The PDK used here is IHP SG13G2 with a modified .lib file: the timing, capacitance and power values were changed, while the .lef, .gds and wire RC files are unchanged. All results below are for the modified .lib, and differ from what the original PDK gives.

`src/rtl/mult_share_ctrl.sv`:
```
// rtl/mult_share_ctrl.sv - round-robin sequencer for one shared shift-add multiplier
// Optional macro MULT_EARLY_EXIT_EN: leave CALC as soon as the shifted multiplier reaches zero.
module mult_share_ctrl #(
  parameter int WIDTH = 4
) (
  input  logic               Clk,
  input  logic               Resetn,
  input  logic               Req0,
  input  logic [WIDTH-1:0]   X0,
  input  logic [WIDTH-1:0]   Y0,
  output logic               Ack0,
  input  logic               Req1,
  input  logic [WIDTH-1:0]   X1,
  input  logic [WIDTH-1:0]   Y1,
  output logic               Ack1,
  output logic               Busy,
  output logic               Done,
  output logic               Owner,
  output logic [2*WIDTH-1:0] M
);

  localparam int CW = (WIDTH > 1) ? $clog2(WIDTH) : 1;

  typedef enum logic [1:0] {S_IDLE, S_CALC, S_DONE} state_t;

  state_t             r_state;
  state_t             w_state_nxt;
  logic [2*WIDTH-1:0] r_x;
  logic [WIDTH-1:0]   r_y;
  logic [2*WIDTH-1:0] r_acc;
  logic [CW-1:0]      r_count;
  logic               r_last;
  logic               r_ack0;
  logic               r_ack1;
  logic               r_busy;
  logic               r_done;
  logic               r_owner;
  logic [2*WIDTH-1:0] r_m;

  logic               w_grant;
  logic               w_grant_ch;
  logic [WIDTH-1:0]   w_x_sel;
  logic [WIDTH-1:0]   w_y_sel;
  logic [WIDTH-1:0]   w_y_shift;
  logic [2*WIDTH-1:0] w_acc_nxt;
  logic               w_calc_last;

  assign w_y_shift = r_y >> 1;
  assign w_acc_nxt = r_y[0] ? (r_acc + r_x) : r_acc;

`ifdef MULT_EARLY_EXIT_EN
  assign w_calc_last = (r_count == CW'(WIDTH - 1)) || (w_y_shift == '0);
`else
  assign w_calc_last = (r_count == CW'(WIDTH - 1));
`endif

  always_ff @(posedge Clk) begin
    if (!Resetn) begin
      r_state <= S_IDLE;
    end else begin
      r_state <= w_state_nxt;
    end
  end

  always_comb begin
    w_state_nxt = r_state;
    case (r_state)
      S_IDLE:  if (w_grant) w_state_nxt = S_CALC;
      S_CALC:  if (w_calc_last) w_state_nxt = S_DONE;
      S_DONE:  w_state_nxt = S_IDLE;
      default: w_state_nxt = S_IDLE;
    endcase
  end

  // On a tie the channel that was not served last wins.
  always_comb begin
    w_grant    = 1'b0;
    w_grant_ch = 1'b0;
    if (r_state == S_IDLE) begin
      if (Req0 && Req1) begin
        w_grant    = 1'b1;
        w_grant_ch = ~r_last;
      end else if (Req0) begin
        w_grant    = 1'b1;
        w_grant_ch = 1'b0;
      end else if (Req1) begin
        w_grant    = 1'b1;
        w_grant_ch = 1'b1;
      end
    end
    w_x_sel = w_grant_ch ? X1 : X0;
    w_y_sel = w_grant_ch ? Y1 : Y0;
  end

  always_ff @(posedge Clk) begin
    if (!Resetn) begin
      r_x     <= '0;
      r_y     <= '0;
      r_acc   <= '0;
      r_count <= '0;
      r_last  <= 1'b1;
      r_ack0  <= 1'b0;
      r_ack1  <= 1'b0;
      r_busy  <= 1'b0;
      r_done  <= 1'b0;
      r_owner <= 1'b0;
      r_m     <= '0;
    end else begin
      r_ack0 <= w_grant && !w_grant_ch;
      r_ack1 <= w_grant && w_grant_ch;
      r_done <= (r_state == S_CALC) && w_calc_last;
      r_busy <= (w_state_nxt != S_IDLE);
      if (w_grant) begin
        r_x     <= {{WIDTH{1'b0}}, w_x_sel};
        r_y     <= w_y_sel;
        r_acc   <= '0;
        r_count <= '0;
        r_owner <= w_grant_ch;
        r_last  <= w_grant_ch;
      end else if (r_state == S_CALC) begin
        r_acc   <= w_acc_nxt;
        r_x     <= r_x << 1;
        r_y     <= w_y_shift;
        r_count <= r_count + CW'(1);
        if (w_calc_last) r_m <= w_acc_nxt;
      end
    end
  end

  assign Ack0  = r_ack0;
  assign Ack1  = r_ack1;
  assign Busy  = r_busy;
  assign Done  = r_done;
  assign Owner = r_owner;
  assign M     = r_m;

endmodule

```
`config.mk`:
```
export PLATFORM = ihp-sg13g2
export DESIGN_NAME = mult_share_ctrl
export DESIGN_NICKNAME = d
export VERILOG_FILES = /design/src/rtl/mult_share_ctrl.sv
export SDC_FILE = /design/constraint.sdc
export NUM_CORES = 1
export LEC_CHECK = 0
export BUFFER_PORTS_ARGS = -buffer_cell sg13g2_buf_4
export CAP_MARGIN = 10
export CORE_AREA = 20 20 110 113
export CTS_CLUSTER_DIAMETER = 30
export CTS_CLUSTER_SIZE = 7
export DETAILED_ROUTE_END_ITERATION = 10
export DIE_AREA = 0 0 130 133
export LIB_FILES = /design/modified/sg13g2_stdcell_typ_1p20V_25C.lib
export PLACE_DENSITY = 0.71
export SLEW_MARGIN = 20
export SYNTH_ARGS = -nofsm -noshare
export SYNTH_HDL_FRONTEND = slang
export SYNTH_SLANG_ARGS = --single-unit
```
`constraint.sdc`:
```
create_clock -name Clk -period 4.54 [get_ports Clk]
set_input_delay 0.227 -clock Clk [delete_from_list [all_inputs] [get_ports Clk]]
set_output_delay 0.227 -clock Clk [all_outputs]
set_load 0.02 [all_outputs]
```
`ihp-sg13g2_excerpts/config.mk`:
```
# Some lines of ihp-sg13g2/config.mk
# A value set with ?= is a default, which the design's own settings replace.
export DONT_USE_CELLS += \
sg13g2_lgcp_1 \
sg13g2_sighold \
sg13g2_slgcp_1 \
sg13g2_dfrbp_2
export MIN_ROUTING_LAYER    ?= Metal2
export MAX_ROUTING_LAYER    ?= Metal5
```
`ihp-sg13g2_excerpts/tech.lef`:
```
# Some lines of ihp-sg13g2/lef/sg13g2_tech.lef
LAYER Metal1
  TYPE ROUTING ;
  DIRECTION HORIZONTAL ;
  PITCH 0.42 ;
  WIDTH 0.16 ;
END Metal1
LAYER Metal2
  TYPE ROUTING ;
  DIRECTION VERTICAL ;
  PITCH 0.48 ;
  WIDTH 0.20 ;
END Metal2
LAYER Metal3
  TYPE ROUTING ;
  DIRECTION HORIZONTAL ;
  PITCH 0.42 ;
  WIDTH 0.20 ;
END Metal3
LAYER Metal4
  TYPE ROUTING ;
  DIRECTION VERTICAL ;
  PITCH 0.48 ;
  WIDTH 0.20 ;
END Metal4
LAYER Metal5
  TYPE ROUTING ;
  DIRECTION HORIZONTAL ;
  PITCH 0.42 ;
  WIDTH 0.20 ;
END Metal5
# Some lines of ihp-sg13g2/lef/sg13g2_stdcell.lef
SITE CoreSite
  CLASS CORE ;
  SIZE 0.48 BY 3.78 ;
END CoreSite
```
`ihp-sg13g2_excerpts/setRC.tcl`:
```
# Some lines of ihp-sg13g2/setRC.tcl
# Resistance in kohm and capacitance in pF, per um of wire. Final timing uses extracted values instead.
set_layer_rc -layer Metal2 -resistance 2.53519E-03 -capacitance 1.69121E-04
set_layer_rc -layer Metal3 -resistance 1.54329E-03 -capacitance 1.82832E-04
set_layer_rc -layer Metal4 -resistance 6.31424E-04 -capacitance 1.66454E-04
set_layer_rc -layer Metal5 -resistance 6.84051E-04 -capacitance 8.57431E-05
set_wire_rc -signal -resistance 2.07259E-03 -capacitance 1.73072E-04
set_wire_rc -clock -resistance 2.48603E-03 -capacitance 1.44812E-04
```
`ihp-sg13g2_excerpts/modified/cells.lib`:
```
/* Modified .lib (not the original IHP SG13G2 values) */
/* An excerpt, not the whole library; the values are the modified ones that the flow read. Cells:
   for some kinds of gate, the type with the most total area after synthesis (run 1). It also covers
   part of the worst setup path after layout (run 1). Delay tables are given for some arcs of that
   path, cut to the rows and columns near its slews and loads. Of an arc's conditions, only those
   that set its delay on the path are kept. Further tables are examples, with their first few index
   points only. Other cells, attributes and tables are omitted. */
/* /design/modified/sg13g2_stdcell_typ_1p20V_25C.lib (modified) */
library (sg13g2_stdcell_typ_1p20V_25C) {
  delay_model : table_lookup;
  capacitive_load_unit (1,pf);
  leakage_power_unit : "1pW";
  time_unit : "1ns";
  voltage_unit : "1V";
  nom_voltage : 1.2;
  power_lut_template (POWER_7x7ds1) {
    variable_1 : input_transition_time;
    variable_2 : total_output_net_capacitance;
  }
  lu_table_template (TIMING_DELAY_7x7ds1) {
    variable_1 : input_net_transition;
    variable_2 : total_output_net_capacitance;
  }
  power_lut_template (passive_POWER_7x1ds1) {
    variable_1 : input_transition_time;
  }
  cell (sg13g2_a21oi_1) {
    area : 9.072;
    cell_leakage_power : 200.335;
    pin (Y) {
      direction : "output";
      function : "!((A1*A2)+B1)";
    }
    pin (A1) {
      direction : "input";
      capacitance : 0.00367698;
    }
    pin (A2) {
      direction : "input";
      capacitance : 0.00372038;
    }
    pin (B1) {
      direction : "input";
      capacitance : 0.00351151;
    }
  }
  cell (sg13g2_a21oi_2) {
    area : 14.5152;
    pin (Y) {
      direction : "output";
      function : "!((A1*A2)+B1)";
      timing () {
        related_pin : "A1";
        timing_sense : negative_unate;
        timing_type : combinational;
        cell_rise (TIMING_DELAY_7x7ds1) {
          index_1 ("0.0966, 0.174, 0.3294, 0.6408");
          index_2 ("0.001, 0.0468");
          values ( \
            "0.0888332, 0.278379", \
            "0.105916, 0.314188", \
            "0.125649, 0.377129", \
            "0.145727, 0.477474" \
          );
        }
      }
    }
    pin (A1) {
      direction : "input";
      capacitance : 0.00709191;
    }
    pin (A2) {
      direction : "input";
      capacitance : 0.00741794;
    }
    pin (B1) {
      direction : "input";
      capacitance : 0.00688093;
    }
  }
  cell (sg13g2_and2_1) {
    area : 9.072;
    cell_leakage_power : 133.482;
    pin (X) {
      direction : "output";
      function : "(A*B)";
      timing () {
        related_pin : "A";
        timing_sense : positive_unate;
        timing_type : combinational;
        cell_rise (TIMING_DELAY_7x7ds1) {
          index_1 ("0.0186, 0.0966");
          index_2 ("0.001, 0.0234");
          values ( \
            "0.0649715, 0.13238", \
            "0.0965175, 0.16488" \
          );
        }
      }
      internal_power () {
        related_pin : "B";
        rise_power (POWER_7x7ds1) {
          index_1 ("0.0186, 0.0966");
          index_2 ("0.001, 0.0234");
          values ( \
            "0.00460884, 0.00484622", \
            "0.00446344, 0.00467593" \
          );
        }
      }
    }
    pin (A) {
      direction : "input";
      capacitance : 0.00300022;
    }
    pin (B) {
      direction : "input";
      capacitance : 0.00299262;
    }
  }
  cell (sg13g2_buf_1) {
    area : 7.2576;
    cell_leakage_power : 146.722;
    pin (X) {
      direction : "output";
      function : "A";
      timing () {
        related_pin : "A";
        timing_sense : positive_unate;
        timing_type : combinational;
        cell_rise (TIMING_DELAY_7x7ds1) {
          index_1 ("0.0186, 0.0966");
          index_2 ("0.001, 0.0234");
          values ( \
            "0.0422458, 0.0980178", \
            "0.0705282, 0.126844" \
          );
        }
      }
    }
    pin (A) {
      direction : "input";
      capacitance : 0.00278397;
    }
  }
  cell (sg13g2_dfrbpq_1) {
    area : 48.9888;
    cell_leakage_power : 592.199;
    pin (Q) {
      direction : "output";
      function : "IQ";
      timing () {
        related_pin : "CLK";
        timing_sense : non_unate;
        timing_type : rising_edge;
        cell_rise (TIMING_DELAY_7x7ds1) {
          index_1 ("0.0186, 0.0966, 0.174");
          index_2 ("0.0234, 0.039");
          values ( \
            "0.234849, 0.280764", \
            "0.275284, 0.321322", \
            "0.302365, 0.348391" \
          );
        }
      }
    }
    pin (CLK) {
      direction : "input";
      capacitance : 0.00279738;
      internal_power () {
        rise_power (passive_POWER_7x1ds1) {
          index_1 ("0.0186, 0.0966, 0.174");
          values ( \
            "0.00972118, 0.00938124, 0.00940447" \
          );
        }
      }
    }
    pin (D) {
      direction : "input";
      capacitance : 0.00143382;
    }
    pin (RESET_B) {
      direction : "input";
      capacitance : 0.00513753;
    }
    ff (IQ,IQN) {
      clear : "RESET_B'";
      clocked_on : "CLK";
      next_state : "D";
    }
  }
  cell (sg13g2_inv_1) {
    area : 5.4432;
    cell_leakage_power : 99.5451;
    pin (Y) {
      direction : "output";
      function : "!(A)";
      timing () {
        related_pin : "A";
        timing_sense : negative_unate;
        timing_type : combinational;
        cell_rise (TIMING_DELAY_7x7ds1) {
          index_1 ("0.0186, 0.0966");
          index_2 ("0.001, 0.0234, 0.039");
          values ( \
            "0.0248833, 0.102725, 0.155046", \
            "0.0481984, 0.154129, 0.208534" \
          );
        }
      }
    }
    pin (A) {
      direction : "input";
      capacitance : 0.00364166;
    }
  }
  cell (sg13g2_mux2_1) {
    area : 18.144;
    cell_leakage_power : 307.924;
    pin (X) {
      direction : "output";
      function : "(!S*A0)+(S*A1)";
      timing () {
        related_pin : "S";
        timing_sense : negative_unate;
        timing_type : combinational;
        when : "(A0 * !A1)";
        cell_fall (TIMING_DELAY_7x7ds1) {
          index_1 ("0.0186, 0.0966, 0.174");
          index_2 ("0.001, 0.0234");
          values ( \
            "0.117816, 0.173981", \
            "0.146193, 0.202297", \
            "0.164276, 0.22028" \
          );
        }
      }
    }
    pin (A0) {
      direction : "input";
      capacitance : 0.00392058;
    }
    pin (A1) {
      direction : "input";
      capacitance : 0.0040673;
    }
    pin (S) {
      direction : "input";
      capacitance : 0.00712094;
    }
  }
  cell (sg13g2_nand2_1) {
    area : 7.2576;
    cell_leakage_power : 99.9321;
    pin (Y) {
      direction : "output";
      function : "!(A*B)";
      internal_power () {
        related_pin : "B";
        rise_power (POWER_7x7ds1) {
          index_1 ("0.0186, 0.0966, 0.174");
          index_2 ("0.001, 0.0234, 0.039");
          values ( \
            "0.00113171, 0.00121731, 0.00120299", \
            "0.0010432, 0.00113833, 0.00114134", \
            "0.0011107, 0.00110255, 0.00112408" \
          );
        }
      }
    }
    pin (A) {
      direction : "input";
      capacitance : 0.00291479;
    }
    pin (B) {
      direction : "input";
      capacitance : 0.0030079;
    }
  }
  cell (sg13g2_nand4_1) {
    area : 10.8864;
    pin (Y) {
      direction : "output";
      function : "!(A*B*C*D)";
      timing () {
        related_pin : "D";
        timing_sense : negative_unate;
        timing_type : combinational;
        cell_fall (TIMING_DELAY_7x7ds1) {
          index_1 ("0.174, 0.3294");
          index_2 ("0.001, 0.0234");
          values ( \
            "0.13662, 0.338511", \
            "0.164689, 0.382336" \
          );
        }
      }
    }
    pin (A) {
      direction : "input";
      capacitance : 0.00289974;
    }
    pin (B) {
      direction : "input";
      capacitance : 0.00304044;
    }
    pin (C) {
      direction : "input";
      capacitance : 0.00305936;
    }
    pin (D) {
      direction : "input";
      capacitance : 0.00302933;
    }
  }
  cell (sg13g2_nor2_1) {
    area : 7.2576;
    cell_leakage_power : 77.1189;
    pin (Y) {
      direction : "output";
      function : "!(A+B)";
      timing () {
        related_pin : "A";
        timing_sense : negative_unate;
        timing_type : combinational;
        cell_rise (TIMING_DELAY_7x7ds1) {
          index_1 ("0.0186, 0.0966");
          index_2 ("0.001, 0.0234, 0.039");
          values ( \
            "0.0360752, 0.148709, 0.225919", \
            "0.0564251, 0.175474, 0.252944" \
          );
        }
      }
    }
    pin (A) {
      direction : "input";
      capacitance : 0.00389207;
    }
    pin (B) {
      direction : "input";
      capacitance : 0.0037364;
    }
  }
  cell (sg13g2_o21ai_1) {
    area : 9.072;
    cell_leakage_power : 184.894;
    pin (Y) {
      direction : "output";
      function : "!((A1+A2)*B1)";
      timing () {
        related_pin : "A2";
        timing_sense : negative_unate;
        timing_type : combinational;
        cell_rise (TIMING_DELAY_7x7ds1) {
          index_1 ("0.0966, 0.174, 0.3294, 0.6408");
          index_2 ("0.001, 0.0234, 0.039");
          values ( \
            "0.11954, 0.342709, 0.489214", \
            "0.147617, 0.390041, 0.537142", \
            "0.188123, 0.478029, 0.633798", \
            "0.247906, 0.61851, 0.802948" \
          );
        }
      }
    }
    pin (A1) {
      direction : "input";
      capacitance : 0.0047876;
    }
    pin (A2) {
      direction : "input";
      capacitance : 0.00474365;
    }
    pin (B1) {
      direction : "input";
      capacitance : 0.00455767;
    }
  }
  cell (sg13g2_or2_1) {
    area : 9.072;
    cell_leakage_power : 116.044;
    pin (X) {
      direction : "output";
      function : "(A+B)";
      timing () {
        related_pin : "A";
        timing_sense : positive_unate;
        timing_type : combinational;
        cell_rise (TIMING_DELAY_7x7ds1) {
          index_1 ("0.0186, 0.0966");
          index_2 ("0.001, 0.0234");
          values ( \
            "0.0783497, 0.170054", \
            "0.130007, 0.222439" \
          );
        }
      }
    }
    pin (A) {
      direction : "input";
      capacitance : 0.00244406;
    }
    pin (B) {
      direction : "input";
      capacitance : 0.00227415;
    }
  }
  cell (sg13g2_tiehi) {
    area : 7.2576;
    cell_leakage_power : 95.8091;
    pin (L_HI) {
      direction : "output";
      function : "1";
    }
  }
  cell (sg13g2_xor2_1) {
    area : 14.5152;
    cell_leakage_power : 306.796;
    pin (X) {
      direction : "output";
      function : "(A^B)";
      timing () {
        related_pin : "A";
        timing_sense : non_unate;
        timing_type : combinational;
        cell_rise (TIMING_DELAY_7x7ds1) {
          index_1 ("0.0186, 0.0966");
          index_2 ("0.001, 0.0234");
          values ( \
            "0.0522663, 0.169694", \
            "0.0777322, 0.199153" \
          );
        }
      }
    }
    pin (A) {
      direction : "input";
      capacitance : 0.00568782;
    }
    pin (B) {
      direction : "input";
      capacitance : 0.00508425;
    }
  }
}
```
Results with the modified .lib:
# After elaboration in Yosys (flattened, before gate mapping)
# Index checks and enable logic that the tools add are counted.
# classes
add_sub_neg	2
n_eq_ne	2
n_mux	17
bitwise_logic	3
reduce_logical	10
# op_table
cell	count
2-to-1 mux 4 bit	6
adder 8 bit	1
2-to-1 mux 8 bit	1
2-to-1 mux 1 bit	7
logical AND 1 bit	4
2-to-1 mux 2 bit	2
case mux 2 bit (2 select lines)	1
nonzero test 2 bit	2
inverter 1 bit	3
AND reduction 3 bit	1
adder 2 x 1 -> 2 bit (second input constant)	1
equality test 2 x 1 -> 1 bit (second input constant)	1
equality test 2 bit (second input constant)	1
zero test 2 bit	1
OR reduction 2 bit	1
zero test 1 bit	1
# totals
regBits	38
input_bits	20
output_inout_bits	13
wordCells	47

# Longest topological paths before layout
# Gate-level depths: netlist (run 1).
# logic_depth
word_depth	7
mapped_depth	7
depth_no_buf	7

# Worst setup path before layout (run 1)
# OpenSTA, ideal clock, no wires.
# synth_path
kind	register to register
startpoint	register r_x[1]
endpoint	register r_acc[6]
setup_time_ps	127
arrival_time_ps	1605
t_required_ps	4413
slack_ps	2808
stages_incl_launch_ff	8
path_buffers	0
synth_period_minus_slack_ps	1732
cell_sequence	dfrbpq_1 a22oi_1 o21ai_1 a21o_2 a21oi_2 or3_1 a21oi_1 mux2_1
# synth_via
elab_chain_cells	2
# synth_lines
item	line	source
start, declared	28	logic [2*WIDTH-1:0] r_x;
start signal, assigned	114	r_x <= {{WIDTH{1'b0}}, w_x_sel};
start signal, assigned	122	r_x <= r_x << 1;
adder 8 bit	49	assign w_acc_nxt = r_y[0] ? (r_acc + r_x) : r_acc;
2-to-1 mux 8 bit	49	
end signal, assigned	121	r_acc <= w_acc_nxt;
end, declared	30	logic [2*WIDTH-1:0] r_acc;
# Every way passes these cells.
# A chain may end at the register's enable or synchronous reset.

# Worst setup path after layout (run 1)
# layout_path
startpoint	register r_x[1]
endpoint	register r_acc[5]
# The elaborated chain is that of the path after synthesis.

# Use of the excerpt's cells after synthesis (run 1)
# synth_cell_usage
cell	count	area_um2
dfrbpq_1	37	1812.6
nand2_1	31	225.0
and2_1	22	199.6
a21oi_1	20	181.4
o21ai_1	20	181.4
nor2_1	19	137.9
xor2_1	8	116.1
buf_1	10	72.6
mux2_1	4	72.6
inv_1	11	59.9
a21oi_2	3	43.5
nand4_1	4	43.5
or2_1	4	36.3
tiehi	1	7.3
types not in the excerpt (18)	62	707.2
all cells	256	3897.0

# Worst setup path after layout (run 1), arc by arc
# With extracted wires. A load is pins plus wire; the timer also models wire resistance, so a delay can differ from the table's value at that load.
# layout_launch
kind	register to register
launch_clk_at_ns	0.1954
# layout_path_arcs
cell	pins	edges	input_wire_delay_ns	in_slew_ns	output_load_pF	arc_delay_ns
dfrbpq_1	CLK->Q	rise->rise	0.0000	0.0361	0.0306	0.2649
a22oi_1	B1->Y	rise->fall	0.0001	0.1372	0.0104	0.1592
o21ai_1	A2->Y	fall->rise	0.0001	0.1325	0.0240	0.3706
a21oi_1	A1->Y	rise->fall	0.0003	0.3608	0.0118	0.2573
o21ai_1	A2->Y	fall->rise	0.0001	0.1856	0.0080	0.2279
nand4_1	D->Y	rise->fall	0.0000	0.1861	0.0204	0.3144
a21oi_2	A1->Y	fall->rise	0.0004	0.2781	0.0121	0.1763
mux2_1	S->X	rise->fall	0.0002	0.1209	0.0021	0.1546
# layout_path_end
arrival_time_ns	2.1219
t_required_ns	4.6162
slack_ns	2.4942

Results with the modified .lib:
==> results_dict.tcl, run 1 <==
set metrics [dict create \
    crit_path_end_kind "register" \
    path_depth 7 \
    grt_pass1_wl_microns 11200 \
    synthToLayoutAreaGrowth_pct 23.2 \
    max_stage_delay_ns 0.37 \
    first_global_vias 1887 \
    cellPowerDensity_mw_per_mm2 128 \
    grt_max_degree 9 \
    crit_family "compound AO/OA/AOI/OAI gates" \
    setup_tns_ns 0 \
    r2r-end "r_acc[5]" \
    die_h_microns 133 \
    criticalPathCategory "reg -> reg" \
    reg2reg_depth 7 \
    cp.required_ns 4.62 \
    min_path_type "in -> reg" \
    worst_slew_pin_slew_ns 0.361 \
    place_congestion 0.521 \
    critPathLaunchType "register" \
    cts_buffers 9 \
    die_w_microns 130 \
    yosys_warnings 1 \
    drtIter0Drc 81 \
    dr.pass1.iters 4 \
    portBuffers 32 \
    n_antenna_cell 0 \
    timing.final.crit_share_pct 45.1 \
    antenna_left 0 \
    dieArea_sq_mm 0.0173 \
    rows 23 \
    root_buffer "buf_4" \
    start_util_pct 49.9 \
    clk_path_buf_depth 2 \
    core_sq_mm 0.00780 \
    vias_per_cell 5.74 \
    final_cell_mix "41 x buf_4, 37 x dfrbpq_1, 37 x tiehi, 31 x nand2_1, 22 x and2_1" \
    arrival_ns 2.12 \
    leakagePower_nw 322 \
    synth_comb_area_leader "simple AND/OR/NAND/NOR gates" \
    via_count 1951 \
    synth_xor_area_share_pct 4.47 \
    drive_above_1_share_pct 14.1 \
    io_pins 33 \
    netlist_instances 256 \
    period_minus_slack_ns 2.05 \
    antenna_found_initial 0 \
    synth_cell_types 32 \
    cp_slowest_cell "o21ai_1" \
    rsz0062_at_grt "false" \
    clk_pin_slew_ns 0.04 \
    cts_htree_levels 3 \
    reg2reg_slack_ns 2.49 \
    whs_ns 0.193 \
    seq_area_frac_synth_pct 46.5 \
    post_drt_wl_per_cell_microns 21.0 \
    tap-cell-count 0 \
    crit_path_end "r_acc[5]" \
    track_usage_pct 5.80 \
    outcome "finished, final reports clean" \
    fmax_ghz 0.489 \
    drv_fanout 0 \
    post-place-ws_ns 2.61 \
    layout_setup_ws_ns 2.49 \
    fin_skew_ns 0.00513 \
    place_area_sq_mm 0.00465 \
    synth-seq-cells 37 \
    post_cts_resized 0 \
    synth.avg_cell_area_sq_um 15.2 \
    globalRouteOverflowTotal 0 \
    drc 0 \
    synth_compound_area_share_pct 17.1 \
    synth-simple-area-share_pct 26.2 \
    setup_viol 0 \
    cap_violations 0 \
    cts_tree "built" \
    final_common_cell "buf_4" \
    clock_latency_ns 0.20 \
    vdd_drop_max_uv 770 \
    relSlewSlack_pct 85.6 \
    worstPathMaxFanout 7 \
    postLayoutCellArea_sq_mm 0.00480 \
    crit_top_cell "o21ai_1" \
    worstPathCellList "a22oi_1 > o21ai_1 > a21oi_1 > o21ai_1 > nand4_1 > a21oi_2 > mux2_1" \
    clkSinkCount 37 \
    cts_setup_buffers 0 \
    hold_viol 0 \
    nNetsFinal 359 \
    finalMaxSlewViolations 0 \
    wl_microns 7150 \
    cp-startpoint "r_x[1]" \
    dp_hpwl_microns 5560 \
    synth_ff_type "dfrbpq_1" \
    hold_buffers 0 \
    cp_num_buf_inv 0 \
    syn-cell-area_sq_mm 0.00390 \
    r2r_start "r_x[1]" \
    synthMuxAreaShare_pct 1.86 \
]
-- synth_stat cells, types with 2 or more instances --
cell      number  area share [%]
nor2_1        19             3.5
nand3b_1       2            0.65
xnor2_1        4             1.5
a21o_2         2            0.74
a21oi_2        3             1.1
or3_1          2            0.65
nand2b_1       5             1.2
or2_1          4            0.93
nor2b_1        4            0.93
nand3_1       12             2.8
nand2_1       31             5.8
a221oi_1       5             1.9
o21ai_1       20             4.7
dfrbpq_1      37              47
mux2_1         4             1.9
a21oi_1       20             4.7
and4_1         2            0.74
nor3_1         4            0.93
a21o_1         4             1.3
xor2_1         8             3.0
and2_1        22             5.1
inv_1         11             1.5
nand4_1        4             1.1
a22oi_1       10             2.8
buf_1         10             1.9
-- registers in the layout (all words and copies together) (netlist names) --
register and count:
Ack0 1, Ack1 1, Busy 1, M 8
Owner 1, r_acc 8, r_count 2, r_last 1
r_state 2, r_x 8, r_y 4
-- area by class of cell --
type	instances	area, sq um
multi-input cells	196	1940
flip-flops and latches	37	1810
tie cells	37	269
repair buffers	47	573
clock buffers	12	152
fillers	435	3000
inverters	11	59.9
-- stage by stage --
stage | cells | util [%] | power [mW]
global route | 340 | 61.5 | 0.643
detailed placement | 328 | 59.6 | 0.472
finish | 340 | 61.5 | 0.617
floorplan | 292 | - | 0.448
global placement | 328 | 59.6 | 0.471
CTS | 340 | 61.5 | 0.623
-- per-layer routing --
| layer | up-vias | GRT usage [%] | wire (microns) |
|---|---|---|---|
| Metal2 | 873 | 15.4 | 3970 |
| Metal3 | 32 | 8.72 | 3010 |
| Metal1 | 1046 | - | - |
| Metal5 | - | 0 | 0 |
| Metal4 | 0 | 0 | 176 |
-- where the power goes --
| group | internal [mW] | switching [mW] | total, mW |
|---|---|---|---|
| clock | 0.0681 | 0.0807 | 0.149 |
| combinational | 0.0207 | 0.0384 | 0.0592 |
| sequential | 0.400 | 0.00815 | 0.409 |
| total | 0.489 | 0.127 | 0.617 |
-- how the worst min path moves through the flow --
stage,start,end,slack [ns],depth (start not counted)
global placement,M[4],M[4],0.31,2
finish,Resetn,r_state[1],0.19,2
floorplan,r_last,r_last,0.33,2
detailed placement,M[4],M[4],0.31,2
global route,Resetn,r_state[1],0.18,2
CTS,Resetn,r_state[1],0.19,2
-- kinds of logic after synthesis --
group | Yosys count
AO/OA/AOI/OAI | 64
XOR/XNOR | 12
buffers and inverters | 22
flip-flops | 37
multiplexers | 4
other | 1
AND/OR/NAND/NOR | 116
(Power assumes the default switching activity.)
==> inputs of run 2 (changes only) <==
==> constraint.sdc (replaced) <==
create_clock -name Clk -period 2.1 [get_ports Clk]
set_input_delay 0.105 -clock Clk [delete_from_list [all_inputs] [get_ports Clk]]
set_output_delay 0.105 -clock Clk [all_outputs]
set_load 0.02 [all_outputs]
Results with the modified .lib:
==> run 2 against run 1 <==
  * Setup slack got worse by 2.2 ns
  * Critical path depth rose by 1
  * Combinational power rose by 120%
  * Critical path type unchanged
  * Largest power group unchanged
  * Highest routed layer is now Metal5
==> results_dict.tcl, run 2 (same netlist as run 1, synthesis figures left out) <==
set metrics [dict create \
    hold_viol 0 \
    cp_slowest_cell "nand4_1" \
    grt_max_degree 9 \
    outcome "finished, final reports clean" \
    core_sq_mm 0.00780 \
    fmax_ghz 0.567 \
    relSlewSlack_pct 85.9 \
    max_stage_delay_ns 0.28 \
    antenna_found_initial 0 \
    r2r-end "r_acc[5]" \
    n_antenna_cell 0 \
    p_switching_uw 273 \
    worstPathMaxFanout 7 \
    clock_latency_ns 0.20 \
    fin_skew_ns 0.00494 \
    worstPathCellList "a22oi_1 > o21ai_1 > buf_1 > a21oi_1 > o21ai_1 > nand4_1 > a21oi_2 > mux2_1" \
    first_global_vias 1907 \
    reg2reg_depth 8 \
    drtIter0Drc 65 \
    portBuffers 32 \
    crit_top_cell "o21ai_1" \
    r2r_start "r_x[1]" \
    cts_setup_buffers 0 \
    crit_path_end_kind "register" \
    setup_viol 0 \
    whs_path_depth 3 \
    place_congestion 0.516 \
    clkSinkCount 37 \
    post_drt_wl_per_cell_microns 20.6 \
    die_h_microns 133 \
    internal_power_mw 1.06 \
    cp.required_ns 2.17 \
    cap_violations 0 \
    post_cts_resized 0 \
    critPathLaunchType "register" \
    holdPathEnd "r_x[3]" \
    vias_per_cell 5.61 \
    reg2reg_slack_ns 0.34 \
    cts_htree_levels 3 \
    final.fill_count 424 \
    final_common_cell "buf_4" \
    cts_tree "built" \
    postLayoutCellArea_sq_mm 0.00482 \
    min_path_type "in -> reg" \
    place_area_sq_mm 0.00467 \
    timing.final.crit_share_pct 84.0 \
    finalMaxSlewViolations 0 \
    nNetsFinal 361 \
    leakagePower_nw 320 \
    p_comb_share_pct 9.7 \
    worst_slew_pin_slew_ns 0.353 \
    grt_pass1_wl_microns 11500 \
    root_buffer "buf_4" \
    synthToLayoutAreaGrowth_pct 23.8 \
    setup_tns_ns 0 \
    seq_power_share_pct 66.4 \
    start_util_pct 49.9 \
    globalRouteOverflowTotal 0 \
    via_count 1918 \
    dieArea_sq_mm 0.0173 \
    dr.pass1.iters 4 \
    vdd_drop_max_uv 2990 \
    track_usage_pct 5.93 \
    tap-cell-count 0 \
    arrival_ns 1.84 \
    die_w_microns 130 \
    wl_microns 7040 \
    drc 0 \
    clk_path_buf_depth 2 \
    swShare_pct 20.5 \
    clk_pin_slew_ns 0.04 \
    rsz0062_at_grt "false" \
    drive_above_1_share_pct 14.3 \
    hp-start "X1[3]" \
    dp_hpwl_microns 5620 \
    hold_buffers 0 \
    rows 23 \
    clockPowerShare_pct 24.0 \
    period_minus_slack_ns 1.76 \
    criticalPathCategory "reg -> reg" \
    antenna_left 0 \
    io_pins 33 \
    drv_fanout 0 \
    cellPowerDensity_mw_per_mm2 276 \
    final_cell_mix "42 x buf_4, 37 x dfrbpq_1, 37 x tiehi, 31 x nand2_1, 22 x and2_1" \
    cts_buffers 9 \
]
[run 2: final cells by class]
type	instances	area [sq um]	share of cell area [%]
Timing Repair Buffer	49	595	12.3
Multi-Input combinational cell	196	1940	40.1
Inverter	11	59.9	1.24
Tie cell	37	269	5.57
Sequential cell	37	1810	37.6
Clock buffer	12	152	3.16
[run 2: how the worst max path moves through the flow]
stage,endpoint,slack (ns),depth (start not counted),start
floorplan,r_acc[6],0.37,7,r_x[1]
global placement,r_acc[5],0.39,8,r_x[1]
detailed placement,r_acc[5],0.36,8,r_x[1]
CTS,r_acc[5],0.35,8,r_x[1]
global route,r_acc[5],0.20,8,r_x[1]
finish,r_acc[5],0.34,8,r_x[1]
[run 2: worst max-delay path, delay by kind of cell (launching register included)]
| family | cells | cell delay [ns] |
|---|---|---|
| mux | 1 | 0.15 |
| flops | 1 | 0.27 |
| compound gates | 5 | 0.82 |
| buf+inv | 1 | 0.13 |
| simple gates | 1 | 0.28 |
[run 2: power by group through the flow]
stage | registers (mW) | logic [mW] | clock network (mW)
floorplan | 0.890 | 0.0787 | 0
global placement | 0.892 | 0.126 | 0
detailed placement | 0.893 | 0.128 | 0
CTS | 0.884 | 0.129 | 0.330
global route | 0.886 | 0.144 | 0.355
finish | 0.884 | 0.129 | 0.319
[run 2: per-layer routing]
metal / GRT usage [%] / vias to the layer above / wire length (microns)
Metal1: - / 1048 / -
Metal2: 15.6 / 851 / 3950
Metal3: 8.90 / 17 / 2960
Metal5: 0 / - / 9
Metal4: 0.194 / 2 / 120
[run 2: stage by stage]
stage               instances  util (%)  hold slack (ns)  setup WS (ns)  total power, mW
floorplan                 292         -            0.238          0.368            0.969
global placement          330      59.9            0.301          0.394             1.02
detailed placement        330      59.9            0.307          0.362             1.02
CTS                       342      61.8           0.0999          0.352             1.34
global route              342      61.8            0.105          0.199             1.39
finish                    342      61.8            0.103          0.336             1.33
==> inputs of run 3 (changes only) <==
--- a/config.mk
+++ b/config.mk
@@ -13,7 +13,7 @@
 export DETAILED_ROUTE_END_ITERATION = 10
 export DIE_AREA = 0 0 130 133
 export LIB_FILES = /design/modified/sg13g2_stdcell_typ_1p20V_25C.lib
-export PLACE_DENSITY = 0.71
+export PLACE_DENSITY = 0.73
 export SLEW_MARGIN = 20
 export SYNTH_ARGS = -nofsm -noshare
 export SYNTH_HDL_FRONTEND = slang
==> constraint.sdc (replaced) <==
create_clock -name Clk -period 1.6 [get_ports Clk]
set_input_delay 0.08 -clock Clk [delete_from_list [all_inputs] [get_ports Clk]]
set_output_delay 0.08 -clock Clk [all_outputs]
set_load 0.02 [all_outputs]
Results with the modified .lib:
==> run 3 against run 2 <==
  * The run now ends with negative setup slack unresolved
  * Sequential share of layout area shrank 1.6 points
  * Via count grew 2.3%
  * Clock power grew 42%
  * Worst hold slack lost 0.064 ns
  * Final cell count grew 7.6%
  * Final area grew 4.9%
  * Highest routed layer is now Metal4
==> results_dict.tcl, run 3 (same netlist as run 1, synthesis figures left out) <==
set metrics [dict create \
    post_drt_wl_per_cell_microns 20.1 \
    portBuffers 32 \
    setup_viol 1 \
    timing.final.crit_share_pct 100 \
    outcome "finished, violations left" \
    worstPathMaxFanout 4 \
    drc 0 \
    dieArea_sq_mm 0.0173 \
    period_minus_slack_ns 1.60 \
    dp_hpwl_microns 5850 \
    via_count 1963 \
    holdPathEnd "M[3]" \
    cp-startpoint "r_acc[0]" \
    cts_buffers 9 \
    crit_path_end_kind "register" \
    clk_pin_slew_ns 0.04 \
    routed-wl-metal3_microns 3200 \
    antenna_found_initial 0 \
    cap_violations 0 \
    drtIter0Drc 99 \
    cellPowerDensity_mw_per_mm2 355 \
    fmax_ghz 0.624 \
    arrival_ns 1.67 \
    min_path_type "in -> reg" \
    die_w_microns 130 \
    relSlewSlack_pct 82.7 \
    finalMaxSlewViolations 0 \
    final.fill_count 415 \
    vdd_drop_max_uv 2950 \
    layout_setup_ws_ns -0.00367 \
    reg2reg_depth 9 \
    grt_pass1_wl_microns 11900 \
    clk_path_buf_depth 2 \
    r2r_start "r_acc[0]" \
    dr.pass1.iters 4 \
    hold_buffers 0 \
    nNetsFinal 383 \
    tap-cell-count 0 \
    clkSinkCount 37 \
    metal4_length_microns 111 \
    antenna_left 0 \
    start_util_pct 49.9 \
    cp.required_ns 1.66 \
    drive_above_1_share_pct 16.6 \
    synthToLayoutAreaGrowth_pct 29.8 \
    dp_cells 348 \
    power.total_mw 1.80 \
    vias_per_cell 5.33 \
    reg2reg_slack_ns -0.004 \
    r2r-end "r_acc[4]" \
    worst_slew_pin_slew_ns 0.433 \
    hp-start "Resetn" \
    rsz0062_at_grt "true" \
    root_buffer "buf_4" \
    wl_metal2_microns 4100 \
    first_global_vias 1973 \
    cts_htree_levels 3 \
    stdcell_count 368 \
    io_pins 33 \
    n_antenna_cell 0 \
    die_h_microns 133 \
    critPathLaunchType "register" \
    core_sq_mm 0.00780 \
    rows 23 \
    wl_microns 7410 \
    grt_max_degree 9 \
    clock_latency_ns 0.20 \
    violations "negative setup slack" \
    track_usage_pct 6.14 \
    fin_skew_ns 0.00798 \
    cts_tree "built" \
    globalRouteOverflowTotal 0 \
    leakagePower_nw 301 \
    whs_path_depth 2 \
    final_cell_mix "41 x buf_4, 41 x buf_1, 37 x tiehi, 33 x dfrbpq_1, 31 x nand2_1" \
    hold_viol 0 \
    criticalPathCategory "reg -> reg" \
    place_congestion 0.531 \
    drv_fanout 0 \
]
==> run 3: cell types whose count changed in the layout (fill, tap and decap cells not counted), sizes merged <==
cell / previous run / this run
buf: 61 / 87
==> run 3: layout make-up <==
type	count	area [sq um]	share of cell area (%)
tie cells	37	269	5.31
inverters	11	59.9	1.18
clock buffers	16	181	3.59
flip-flops and latches	37	1820	36.0
multi-input cells	196	1960	38.7
repair buffers	71	771	15.2
==> run 3: what timing repair did <==
action / 4_1_cts / 5_1_grt
endpoints found under the setup margin: 0 / 7
setup buffers: 0 / 4
resized for setup: 0 / 5
==> run 3: worst max-delay path by stage <==
| stage | to | slack, ns | depth (start not counted) |
|---|---|---|---|
| global route | r_acc[4] | -0.08 | 9 |
| detailed placement | r_acc[7] | 0.02 | 8 |
| floorplan | r_acc[5] | -0.09 | 7 |
| global placement | r_acc[7] | 0.04 | 8 |
| CTS | r_acc[7] | 0.007 | 8 |
| finish | r_acc[4] | -0.004 | 9 |
==> run 3: power breakdown <==
part           internal, mW  switching [mW]  total [mW]
registers              1.14          0.0161        1.15
clock network         0.217           0.237       0.454
logic                0.0670           0.122       0.189
total                  1.42           0.375        1.80
==> run 3: metrics by stage <==
step	setup TNS, ns	hold slack [ns]	util, %	instance area [sq um]	setup slack, ns
global placement	0	0.245	61.9	4830	0.0416
CTS	0	0.0323	64.2	5010	0.00664
detailed placement	0	0.246	61.9	4830	0.0203
global route	-0.309	0.0207	64.8	5060	-0.0814
finish	-0.00367	0.0396	64.8	5060	-0.00367
floorplan	-0.241	0.213	-	4170	-0.0912
==> run 3: critical path, stage by stage, from the launching register on <==
cell,delay [ns]
dfrbpq_2,0.20
a22oi_1,0.13
o21ai_1,0.16
buf_2,0.12
a21o_2,0.17
buf_1,0.09
a21o_1,0.16
nand4_1,0.13
or2_1,0.22
a21oi_2,0.08
==> run 3: routing by layer <==
metal	track usage (%)	vias to the layer above	share of wire (%)
Metal1	-	1097	-
Metal2	16.0	852	55
Metal3	9.50	14	43
Metal4	0	0	1.5
Metal5	0	-	0
